`config.mk`:
```
export PLATFORM = ihp-sg13g2
export DESIGN_NAME = grant_arbiter
export DESIGN_NICKNAME = d
export VERILOG_FILES = /design/src/rtl/grant_arbiter.sv
export SDC_FILE = /design/constraint.sdc
export NUM_CORES = 1
export LEC_CHECK = 0
export BUFFER_PORTS_ARGS = -buffer_cell sg13g2_buf_1
export CAP_MARGIN = 10
export CORE_MARGIN = 18
export CORE_UTILIZATION = 55
export DETAILED_ROUTE_END_ITERATION = 8
export GPL_ROUTABILITY_DRIVEN = 1
export PLACE_DENSITY_LB_ADDON = 0.15
export SLEW_MARGIN = 40
export SYNTH_ARGS = -nofsm -noshare
export SYNTH_HDL_FRONTEND = slang
export SYNTH_SLANG_ARGS = --single-unit
```
`constraint.sdc`:
```
create_clock -name i_ck -period 3 [get_ports i_ck]
set_clock_uncertainty 0.1 [all_clocks]
set_input_delay 0.45 -clock i_ck [delete_from_list [all_inputs] [get_ports i_ck]]
set_output_delay 0.45 -clock i_ck [all_outputs]
set_load 0.05 [all_outputs]
```
`src/rtl/grant_arbiter.sv`:
```
// Round-robin grant arbiter with a per-grant hold timer and revoke handshake.
// Owner index doubles as the round-robin pointer; outputs decode from state.
module grant_arbiter #(
  parameter int N_REQ         = 4,
  parameter int GRANT_TIMEOUT = 16
) (
  input  logic                     i_ck,
  input  logic                     i_arst,
  input  logic [N_REQ-1:0]         i_req,
  output logic [N_REQ-1:0]         o_gnt,
  output logic [N_REQ-1:0]         o_revoke,
  output logic [$clog2(N_REQ)-1:0] o_grantId,
  output logic                     o_busy,
  output logic [7:0]               o_revokeCount
);

  localparam int W = $clog2(N_REQ);
  localparam logic [7:0] TMAX = 8'(GRANT_TIMEOUT - 1);

  typedef enum logic [1:0] {
    IDLE,
    GRANT,
    REVOKE,
    RELEASE
  } state_e;

  state_e         state_q, state_d;
  logic [W-1:0]   ptr_q, ptr_d;
  logic [7:0]     timer_q, timer_d;
  logic [7:0]     cnt_q, cnt_d;

  logic [W-1:0]   win;
  logic [W-1:0]   cand;
  logic           found;
  logic           own_req;
  logic [N_REQ-1:0] own_oh;

  always_ff @(posedge i_ck or posedge i_arst) begin
    if (i_arst) begin
      state_q <= IDLE;
      ptr_q   <= W'(N_REQ - 1);
      timer_q <= '0;
      cnt_q   <= '0;
    end else begin
      state_q <= state_d;
      ptr_q   <= ptr_d;
      timer_q <= timer_d;
      cnt_q   <= cnt_d;
    end
  end

  // Search starts just past the last owner and wraps.
  always_comb begin
    win   = ptr_q;
    cand  = '0;
    found = 1'b0;
    for (int k = 1; k <= N_REQ; k++) begin
      cand = W'((int'(ptr_q) + k) % N_REQ);
      if (!found && i_req[cand]) begin
        win   = cand;
        found = 1'b1;
      end
    end
  end

  assign own_req = i_req[ptr_q];

  always_comb begin
    state_d = state_q;
    ptr_d   = ptr_q;
    timer_d = timer_q;
    cnt_d   = cnt_q;
    case (state_q)
      IDLE: begin
        if (found) begin
          state_d = GRANT;
          ptr_d   = win;
          timer_d = '0;
        end
      end
      GRANT: begin
        timer_d = timer_q + 8'd1;
        if (!own_req) begin
          state_d = RELEASE;
        end else if (timer_q == TMAX) begin
          state_d = REVOKE;
          if (cnt_q != 8'hFF) cnt_d = cnt_q + 8'd1;
        end
      end
      REVOKE: begin
        if (!own_req) state_d = RELEASE;
      end
      RELEASE: state_d = IDLE;
      default: state_d = IDLE;
    endcase
  end

  always_comb begin
    own_oh        = '0;
    own_oh[ptr_q] = 1'b1;
  end

  assign o_busy        = (state_q == GRANT) || (state_q == REVOKE);
  assign o_gnt         = o_busy ? own_oh : '0;
  assign o_revoke      = (state_q == REVOKE) ? own_oh : '0;
  assign o_grantId     = o_busy ? ptr_q : '0;
  assign o_revokeCount = cnt_q;

endmodule

```
Word-level counts from Yosys, hierarchy flattened
Cells that the tools add are included.

Logic and storage cells: 69. Register bits after elaboration: 20. Input port bits: 6. Output and inout bits: 19.

Mux-type cells: 30. Eq/ne operators: 8. Add/sub/neg operators: 6. $lt $le $gt $ge: 6. Reduce and logical (&&, ||, !) cells: 15.

Operator list (number): 2-bit two-way mux (9); 8-bit by 1-bit adder with 8-bit output, second input constant (2); 8-bit one-hot mux with 2 select lines (1); 2-bit by 3-bit less-than comparator with 1-bit output, second input constant (5); 1-bit binary-select mux with 2-bit select (5); 1-bit two-way mux (10); 8-bit by 4-bit equality test with 1-bit output, second input constant (1); 4-bit two-way mux (2); 8-bit two-way mux (1); 8-bit != test, second input constant (1); 2-bit one-hot mux with 4 select lines (1); 3-bit AND reduction (2); 2-bit by 1-bit adder with 2-bit output, second input constant (2); 2-bit adder, second input constant (2); 2-bit equality test, second input constant (2); 1-bit logical AND (4); 2-bit != test, second input constant (2); 4-bit AND reduction (1); 4-bit nonzero test (1); 1-bit zero test (3); 3-bit != test, second input constant (1); 1-bit demux with 2-bit select (1); 2-bit by 1-bit equality test with 1-bit output, second input constant (1); 2-bit by 1-bit >= comparator with 1-bit output, second input constant (1); 4 further kinds (4).

Depth between registers and ports, before layout
Gate-level depths: netlist of run 1.

Depth after elaboration: 15. Gate-level depth with buffers: 7. Gate-level depth less buffers: 5.

Least setup slack after synthesis of run 1
Ideal clock, no wire load.

Kind: flip-flop to output port. From: reg state_q[0]. To: out o_gnt[2]. Data arrival time: 1.164 ns. Stages on the path, launching flop included: 5. Setup slack: 1.286 ns. Buffers on the path: 0. Data required time: 2.450 ns. Cells stage by stage: dfrbpq_1 nor2b_1 nor2b_1 nor2_1 and2_1.

Word-level cells in the longest chain between the ends: 3. Elaborated cells between the ends (all ways): 4. Those cells by class: eq/ne (2); mux (1); reduce/logical (1).

RTL lines: start: declaration (line 27) `state_e state_q, state_d;`; start signal: assignment (line 45) `state_q <= state_d;`; 2-bit by 1-bit equality test with 1-bit output / 2-bit equality test (equally long branches) (line 103) `assign o_busy = (state_q == GRANT) || (state_q == REVOKE);`; 1-bit logical OR * (line 103); 4-bit two-way mux * (line 104) `assign o_gnt = o_busy ? own_oh : '0;`; end: declaration (line 10) `output logic [N_REQ-1:0] o_gnt,`.

Every way passes the cells marked *; elsewhere a longest branch is shown, timed or not.

Worst setup path after layout of run 1
Ends and elaborated chain as after synthesis.

==> key figures, run 1 <==
Status
  • Status: finished clean

Critical path
  • Setup CP Type: reg -> out
  • Crit Path Max Fanout: 8
  • Critical path capture point type: output pin
  • Worst EP required: 2450 ps
  • Largest stage delay on the critical path: 260 ps
  • Reg2reg setup slack: 1510 ps
  • Worst Path Arrival: 1360 ps
  • Worst setup SP type: register
  • Reg2reg end: timer_q[3]$_DFFE_PP0P_
  • Reg2Reg Depth: 7
  • Critical-path top delay cell: dfrbpq_1
  • Worst r2r src: ptr_q[0]$_DFFE_PP1P_
  • Crit-path most repeated cell: buf_1
  • CP Cell Sequence: buf_1 -> nand2b_1 -> nor2b_1 -> nor2_1 -> and2_1 -> buf_1

STA
  • RSZ-0062 raised after global routing: false
  • F_max: 524 MHz
  • Hold slack: 195 ps
  • Tcrit/Tclk final: 0.636
  • Worst slew pin tran: 288 ps
  • Minimum clock period after layout: 1910 ps
  • Final WS setup: 1090 ps
  • Final Slew Violations: 0
  • Hold Vio Cnt, Final: 0
  • Slew HR: 0.885
  • Final setup violation count: 0
  • Max-fanout violation count: 0
  • Setup tns final: 0 ps

Layout
  • Share of cells above drive strength 1: 0.0383
  • Area growth, synth to finish: 9.17%
  • N_diodes: 0
  • Final std cells w/o fill: 183
  • Fin util: 0.643
  • Layout filler cell count: 193
  • Nets: 191

Logic synthesis
  • Syn_nets: 159
  • Mapped Area: 0.00228 mm2
  • Yosys top cell area share: 0.431
  • Cell count after synthesis: 153
  • #FFs+latches synth: 20
  • Synth unique cells: 28
  • Most frequent cell after synthesis: dfrbpq_1
  • Yosys top cell by area: dfrbpq_1
  • Commonest cells post-synth: 20 x dfrbpq_1, 19 x nor2_1, 11 x o21ai_1
  • Syn Area/Cell: 14.9 um2
  • Top cells by area, synth: dfrbpq_1 43%, nor2_1 6.1%, o21ai_1 4.4%, a21oi_1 4.0%, nor3_1 4.0%
  • Synth warn: 1
  • Sequential area share after synthesis: 0.431
  • Ys flop type: dfrbpq_1

Placement
  • Pre-CTS setup slack: 1290 ps
  • Half-perimeter wire length after placement: 3200 um
  • Placed insts: 178
  • PortBufs: 24
  • GPL Wtd Cong: 0.508

Global routing
  • Antenna violations before repair: 0
  • Total GRT Usage: 0.0591
  • Largest net degree at the start of global routing: 9
  • First-pass GRT wire length: 6470 um
  • Vias in the first global route: 1086
  • Aggregate global routing overflow: 0

Hold path
  • Min-delay src: o_revokeCount[2]$_DFFE_PP0P_
  • Worst Hold Path EP: o_revokeCount[2]$_DFFE_PP0P_
  • Hold Path Class: reg -> reg
  • Hold path cells: 1

CTS
  • CTS tree: done
  • CTS root buffer: buf_2
  • Longest Clk Path Bufs: 2
  • Post-CTS setup buffer count: 0
  • Post-CTS Resized: 0
  • Later-pin clock latency in the skew report: 190 ps
  • Clk slew on worst S/H paths: 50 ps
  • Hold Buf Count CTS: 0
  • CTS H-tree depth: 2
  • Clock sink total: 20
  • Cts bufs inserted: 5

Run
  • Max Cap Viol: 0

Power
  • Internal Power: 0.000640 W
  • Net Switching: 0.000380 W
  • Clock power frac: 0.083
  • Seq pwr share: 0.514
  • Pwr per Cell Area: 411 mW/mm2
  • Combinational share of power: 0.403
  • Pleak: 98.0 nW
  • Maximum vdd drop: 4.39 mV
  • Switching share of power: 0.372

Detailed routing
  • Via count: 1190
  • Wire length on Metal3: 1470 um
  • Final wirelength: 3940 um
  • Starting DRC count in detailed routing: 108
  • Remaining antenna violation count after routing: 0
  • 1st-pass router iterations: 4
  • Drt drc: 0
  • Vias per inst: 6.50
  • DR WL Metal4: 272 um
  • Wire length per cell: 21.5 um
  • Metal2 wire length: 2200 um

Die
  • Die height: 100 um
  • Core Area: 0.00386 mm2
  • Starting density of the core: 0.589
  • Tapcell count: 0
  • I/O pins: 25
  • Width of the die: 100 um
  • Die area: 0.0101 mm2
  • Row count: 16
[worst max-delay path by stage]
stage,startpoint,endpoint,slack [ps],cells after the start
after floorplan,state_q[0]$_DFFE_PP0P_,o_gnt[2],1290,4
after global placement,state_q[0]$_DFFE_PP0P_,o_gnt[2],1350,6
after detailed placement,state_q[0]$_DFFE_PP0P_,o_gnt[2],1290,6
after CTS,state_q[0]$_DFFE_PP0P_,o_gnt[2],1080,6
after global routing,state_q[0]$_DFFE_PP0P_,o_gnt[2],920,6
final,state_q[0]$_DFFE_PP0P_,o_gnt[2],1090,6
[logic make-up after synthesis]
family / after synthesis / synth area share
and+or+nand+nor: 77 / 0.303
xor gates and xnor gates: 4 / 0.0255
AOI/OAI and AO/OA: 31 / 0.141
muxes: 5 / 0.0486
buffers and inverters: 16 / 0.0510
DFF: 20 / 0.431
[power by group through the flow]
stage,registers [W],clock network (W),logic [W]
2_1_floorplan,0.000516,0,0.000342
6_report,0.000524,0.0000850,0.000411
4_1_cts,0.000523,0.0000867,0.000414
3_3_place_gp,0.000527,0,0.000403
3_5_place_dp,0.000529,0,0.000414
5_1_grt,0.000534,0.0000957,0.000457
[through the flow]
stage	instance area, um2	power, W
finish	2480	0.00102
global route	2480	0.00109
CTS	2480	0.00102
detailed placement	2440	0.000943
global placement	2440	0.000930
floorplan	2280	0.000858
[cells in the final DEF (no fill, tap or decap), drive strengths merged, types with 2 or more instances in the layout]
cell	n
xnor2	3
o21ai	11
nor3	10
and3	2
buf	36
a221oi	3
nor2	21
and4	2
or2	2
mux2	4
nor2b	7
nand3	7
nor4	5
a21oi	10
and2	4
nand2	8
a21o	6
nand4	3
nand2b	5
dfrbpq	20
inv	10
[worst max-delay path: cells and delay by family (launching register included)]
| kind | cells | cell delay (ps) |
|---|---|---|
| DFF | 1 | 260 |
| buffers and inverters | 2 | 350 |
| and+or+nand+nor | 4 | 580 |
[metal layers]
layer / vias to the layer above / GRT usage / part of all wire
Metal4: 0 / 0.00597 / 0.069
Metal2: 521 / 0.165 / 0.56
Metal3: 52 / 0.0776 / 0.37
Metal1: 617 / - / -
Metal5: - / 0 / 0
[registers in the layout (all words and copies together), names as in the netlist]
name / cells
o_revokeCount: 8
ptr_q: 2
state_q: 2
timer_q: 8
[area by class of cell]
| class | count | area, um2 | share of cell area |
|---|---|---|---|
| Multi-Input combinational cell | 117 | 1180 | 0.475 |
| Inverter | 10 | 54.4 | 0.0219 |
| Sequential cell | 20 | 980 | 0.394 |
| Clock buffer | 5 | 45.4 | 0.0183 |
| Timing Repair Buffer | 31 | 225 | 0.0906 |
No activity file was read; power rests on OpenSTA's default activity.
==> run 2, diff against run 1 <==
--- a/config.mk
+++ b/config.mk
@@ -5,6 +5,7 @@
 export SDC_FILE = /design/constraint.sdc
 export NUM_CORES = 1
 export LEC_CHECK = 0
+export ABC_AREA = 1
 export BUFFER_PORTS_ARGS = -buffer_cell sg13g2_buf_1
 export CAP_MARGIN = 10
 export CORE_MARGIN = 18
==> constraint.sdc (replaced) <==
create_clock -name i_ck -period 1.94 [get_ports i_ck]
set_clock_uncertainty 0.1 [all_clocks]
set_input_delay 0.291 -clock i_ck [delete_from_list [all_inputs] [get_ports i_ck]]
set_output_delay 0.291 -clock i_ck [all_outputs]
set_load 0.05 [all_outputs]
==> run 2 against run 1 <==
Sequential power grew 34%; worst setup slack lost 680 ps; combinational power grew 89%; routed wire length grew 2.3%; design area grew 5.8%; critical path type is now reg -> reg; largest cell class unchanged; largest power group is now combinational logic.
==> key figures, run 2 <==
Die
  • Die height: 102 um
  • Core Area: 0.00423 mm2
  • Width of the die: 102 um
  • Die area: 0.0105 mm2
  • Row count: 17
  • Tapcell count: 0
  • I/O pins: 25
  • Starting density of the core: 0.574

Global routing
  • Vias in the first global route: 1228
  • First-pass GRT wire length: 6780 um
  • Largest net degree at the start of global routing: 9
  • Metal4 usage: 0
  • Total GRT Usage: 0.0572
  • Aggregate global routing overflow: 0
  • Antenna violations before repair: 0
  • Busiest grt layer: Metal2
  • Metal3 Usage GRT: 0.102
  • Metal2 Use GR: 0.130

CTS
  • Clk slew on worst S/H paths: 60 ps
  • CTS tree: done
  • Longest Clk Path Bufs: 2
  • Hold Buf Count CTS: 0
  • Later-pin clock latency in the skew report: 200 ps
  • Post-CTS Resized: 0
  • Clock sink total: 20
  • Post-CTS setup buffer count: 0
  • CTS H-tree depth: 2
  • Cts bufs inserted: 5
  • CTS root buffer: buf_2

Logic synthesis
  • Sequential area share after synthesis: 0.404
  • Top cells by area, synth: dfrbpq_1 40%, nand2_1 22%, nand3_1 6.0%, inv_1 3.8%, nor3_1 3.0%
  • Cell count after synthesis: 189
  • Syn_nets: 195
  • Syn Area/Cell: 12.8 um2
  • Ys flop type: dfrbpq_1
  • Synth unique cells: 23
  • #FFs+latches synth: 20
  • Yosys top cell area share: 0.404
  • Synth warn: 1
  • Commonest cells post-synth: 75 x nand2_1, 20 x dfrbpq_1, 17 x inv_1, 16 x nand3_1
  • Most frequent cell after synthesis: nand2_1
  • Mapped Area: 0.00243 mm2
  • Yosys top cell by area: dfrbpq_1

STA
  • Worst slew pin tran: 245 ps
  • Setup tns final: 0 ps
  • Hold Vio Cnt, Final: 0
  • Slew HR: 0.902
  • Final setup violation count: 0
  • RSZ-0062 raised after global routing: false
  • Tcrit/Tclk final: 0.789
  • Hold slack: 197 ps
  • Max-fanout violation count: 0
  • Minimum clock period after layout: 1530 ps
  • F_max: 653 MHz
  • Final Slew Violations: 0

Power
  • Maximum vdd drop: 6.18 mV
  • Total power draw: 0.00161 W
  • Pwr per Cell Area: 614 mW/mm2
  • Pleak: 111 nW

Critical path
  • Crit Path Max Fanout: 8
  • Setup CP Type: reg -> reg
  • Worst Path Arrival: 1520 ps
  • Worst EP required: 1930 ps
  • Critical path capture point type: register
  • Worst setup SP type: register

Detailed routing
  • 1st-pass router iterations: 4
  • Drt drc: 0
  • Starting DRC count in detailed routing: 50
  • Final wirelength: 4030 um
  • Wire length per cell: 18.1 um
  • Via count: 1242
  • Remaining antenna violation count after routing: 0
  • Vias per inst: 5.57

Placement
  • Half-perimeter wire length after placement: 3300 um
  • GPL Wtd Cong: 0.545
  • DP Area: 0.00258 mm2
  • PortBufs: 24

Layout
  • Fin util: 0.622
  • Layout filler cell count: 231
  • Nets: 231
  • Most common cell after layout, fill and taps aside: nand2_1
  • Most frequent cells in the layout: 75 x nand2_1, 33 x buf_1, 20 x dfrbpq_1
  • Area growth, synth to finish: 8.30%
  • Finished Cell Area: 0.00263 mm2
  • N_diodes: 0
  • Share of cells above drive strength 1: 0.0628

Run
  • Max Cap Viol: 0

Status
  • Status: finished clean

Hold path
  • Hold Path Class: reg -> reg
-- run 2: cell count changes in the layout (fill, tap and decap cells not counted), moves of 6 or more --
cell | previous run | this run
a21oi_1 | 10 | 4
nand2_1 | 8 | 75
inv_1 | 10 | 17
nor2_1 | 19 | 8
nand3_1 | 7 | 16
-- run 2: routing by layer --
metal | wire length [um] | vias up
Metal4 | 49 | 0
Metal5 | 0 | -
Metal2 | 2040 | 547
Metal3 | 1950 | 16
Metal1 | - | 679
-- run 2: logic make-up after synthesis --
logic type	count (synthesis)	synth area share
XOR/XNOR	9	0.0539
AO/OA/AOI/OAI	12	0.0486
AND/OR/NAND/NOR	126	0.418
flip-flops	20	0.404
buffers and inverters	22	0.0755
-- run 2: worst paths after layout --
| check | startpoint | to | slack (ps) | cells past startpoint |
|---|---|---|---|---|
| worst min register to register | timer_q[3]$_DFFE_PP0P_ | timer_q[3]$_DFFE_PP0P_ | 200 | 2 |
| max in group asynchronous | i_arst | timer_q[3]$_DFFE_PP0P_ | 1170 | 3 |
| worst max register to register | ptr_q[1]$_DFFE_PP1P_ | timer_q[1]$_DFFE_PP0P_ | 410 | 8 |
| worst max-delay path | ptr_q[1]$_DFFE_PP1P_ | timer_q[1]$_DFFE_PP0P_ | 410 | 8 |
| worst min-delay path | timer_q[3]$_DFFE_PP0P_ | timer_q[3]$_DFFE_PP0P_ | 200 | 2 |
| min in group asynchronous | i_arst | o_revokeCount[6]$_DFFE_PP0P_ | 310 | 2 |
-- run 2: report_power, final --
part	total [W]	switching, W	internal (W)
clock network	0.000134	0.0000825	0.0000512
logic	0.000776	0.000548	0.000228
registers	0.000702	0.0000467	0.000656
total	0.00161	0.000677	0.000935
-- run 2: metrics by stage --
step                std cells  setup WS (ps)
finish                    223            409
global route              223            250
CTS                       223            403
detailed placement        218            413
global placement          218            451
floorplan                 189            553
-- run 2: layout make-up --
cell class,instances,area [um2],share of cell area
multi-input combinational,147,1260,0.481
timing repair buffer,33,240,0.0912
clock buffer,5,45.4,0.0173
sequential,20,980,0.373
inverter,18,99.8,0.0380
-- run 2: critical path, cell delays in order (launching register included) --
cell	delay [ps]
dfrbpq_1	240
buf_1	180
xor2_1	280
nor2_2	100
a21oi_2	90
nand3_1	190
nand2_2	130
nand2_1	80
nand2_1	40
==> run 3, diff against run 2 <==
--- a/config.mk
+++ b/config.mk
@@ -5,11 +5,11 @@
 export SDC_FILE = /design/constraint.sdc
 export NUM_CORES = 1
 export LEC_CHECK = 0
-export ABC_AREA = 1
+export ABC_AREA = 0
 export BUFFER_PORTS_ARGS = -buffer_cell sg13g2_buf_1
 export CAP_MARGIN = 10
 export CORE_MARGIN = 18
-export CORE_UTILIZATION = 55
+export CORE_UTILIZATION = 50
 export DETAILED_ROUTE_END_ITERATION = 8
 export GPL_ROUTABILITY_DRIVEN = 1
 export PLACE_DENSITY_LB_ADDON = 0.15
==> constraint.sdc (replaced) <==
create_clock -name i_ck -period 1.4 [get_ports i_ck]
set_clock_uncertainty 0.1 [all_clocks]
set_input_delay 0.21 -clock i_ck [delete_from_list [all_inputs] [get_ports i_ck]]
set_output_delay 0.21 -clock i_ck [all_outputs]
set_load 0.05 [all_outputs]
==> run 3 against run 2 <==
Clock-buffer cell count is the same; global-route usage increased by 0.29 points; power up 53%; die area rose by 2.1%; critical endpoint is now o_gnt[2].
==> key figures, run 3 (synthesized netlist as in run 1, its figures left out) <==
Die
  • Starting density of the core: 0.527
  • Row count: 17
  • Die area: 0.0107 mm2
  • I/O pins: 25
  • Tapcell count: 0
  • Core Area: 0.00432 mm2
  • Die height: 103 um
  • Width of the die: 103 um

Layout
  • N_diodes: 0
  • Most frequent cells in the layout: 31 x buf_1, 18 x nor2_1, 17 x dfrbpq_1
  • Most common cell after layout, fill and taps aside: buf_1
  • Fin util: 0.626
  • Nets: 201
  • Area growth, synth to finish: 18.8%
  • Final std cells w/o fill: 193
  • Share of cells above drive strength 1: 0.124
  • Layout filler cell count: 242

Hold path
  • Min-delay src: o_revokeCount[2]$_DFFE_PP0P_
  • Worst Hold Path EP: o_revokeCount[2]$_DFFE_PP0P_
  • Hold path cells: 1
  • Hold Path Class: reg -> reg

STA
  • Final WS setup: 117 ps
  • Final Slew Violations: 0
  • Hold Vio Cnt, Final: 0
  • Setup tns final: 0 ps
  • Minimum clock period after layout: 1280 ps
  • Tcrit/Tclk final: 0.916
  • F_max: 780 MHz
  • Final setup violation count: 0
  • Worst slew pin tran: 262 ps
  • Hold slack: 205 ps
  • Max-fanout violation count: 0
  • Slew HR: 0.895

Critical path
  • Reg2reg end: o_revokeCount[6]$_DFFE_PP0P_
  • Setup CP Type: reg -> out
  • Reg2Reg Depth: 5
  • Reg2reg setup slack: 120 ps
  • Worst EP required: 1090 ps
  • Worst setup SP type: register
  • Critical path capture point type: output pin
  • Crit Path Max Fanout: 7
  • Worst r2r src: timer_q[4]$_DFFE_PP0P_
  • Worst Path Arrival: 970 ps

Power
  • Pleak: 114 nW
  • Maximum vdd drop: 9.08 mV
  • Pwr per Cell Area: 909 mW/mm2

CTS
  • CTS tree: done
  • Clock sink total: 20
  • Clk slew on worst S/H paths: 60 ps
  • Longest Clk Path Bufs: 2
  • CTS root buffer: buf_2
  • Cts bufs inserted: 5
  • Hold Buf Count CTS: 0
  • CTS H-tree depth: 2
  • Later-pin clock latency in the skew report: 190 ps

Placement
  • PortBufs: 24
  • Placed insts: 186
  • GPL Wtd Cong: 0.555
  • Pre-CTS setup slack: -6.73 ps
  • Half-perimeter wire length after placement: 3370 um

Global routing
  • Vias in the first global route: 1205
  • Aggregate global routing overflow: 0
  • Antenna violations before repair: 0
  • First-pass GRT wire length: 7140 um
  • Largest net degree at the start of global routing: 9
  • Total GRT Usage: 0.0601

Detailed routing
  • 1st-pass router iterations: 4
  • Starting DRC count in detailed routing: 101
  • Via count: 1203
  • Remaining antenna violation count after routing: 0
  • Final wirelength: 4270 um
  • Vias per inst: 6.23
  • Wire length per cell: 22.1 um
  • Drt drc: 0

Status
  • Status: finished clean

Run
  • Max Cap Viol: 0
## run 3: changes by cell type in the layout (fill, tap and decap cells not counted), moves of 6 or more
cell	previous run	this run
nand3_1	16	7
a21oi_1	4	10
nor2_1	8	18
buf_8	0	7
nand2_1	75	8
inv_1	17	10
## run 3: per-stage QoR
| stage | power (W) | instance area (um2) |
|---|---|---|
| 5_1_grt | 0.00261 | 2700 |
| 4_1_cts | 0.00244 | 2670 |
| 2_1_floorplan | 0.00184 | 2280 |
| 6_report | 0.00246 | 2700 |
| 3_3_place_gp | 0.00221 | 2610 |
| 3_5_place_dp | 0.00225 | 2610 |
## run 3: worst max path at each step
| stage | start | end | slack [ps] | depth (start not counted) |
|---|---|---|---|---|
| floorplan | state_q[0]$_DFFE_PP0P_ | o_gnt[3] | 80 | 3 |
| global placement | i_req[3] | o_revokeCount[2]$_DFFE_PP0P_ | 40 | 6 |
| detailed placement | i_req[3] | o_revokeCount[2]$_DFFE_PP0P_ | -7 | 6 |
| CTS | ptr_q[0]$_DFFE_PP1P_ | o_revoke[0] | 20 | 4 |
| global route | state_q[0]$_DFFE_PP0P_ | o_grantId[0] | -2 | 5 |
| finish | state_q[0]$_DFFE_PP0P_ | o_gnt[2] | 120 | 5 |
## run 3: power breakdown
group	internal, W	total [W]	switching, W
registers	0.00100	0.00114	0.000135
logic	0.000499	0.00114	0.000636
clock network	0.0000710	0.000186	0.000115
total	0.00157	0.00246	0.000886
## run 3: critical path: stages, from the launching register on
cell	delay, ps
dfrbpq_2	230
nor2b_2	170
nor2b_2	90
nor2_2	80
and2_1	120
buf_8	90
## run 3: metal layers
metal,up-vias,wire length (um),GRT usage
Metal5,-,0,0
Metal4,0,205,0.00183
Metal3,42,1820,0.0879
Metal2,528,2230,0.161
Metal1,633,-,-
## run 3: cell type report
cell class,instances,area (um2),share of cell area
Clock buffer,5,45.4,0.0168
Sequential cell,20,985,0.364
Timing Repair Buffer,41,417,0.154
Multi-Input combinational cell,117,1200,0.444
Inverter,10,54.4,0.0201
## run 3: what timing repair did
| item | CTS | global route |
|---|---|---|
| setup endpoints to repair | 4 | 20 |
| setup buffers | 0 | 2 |
| resized for setup | 2 | 6 |
| pin swaps | 0 | 1 |
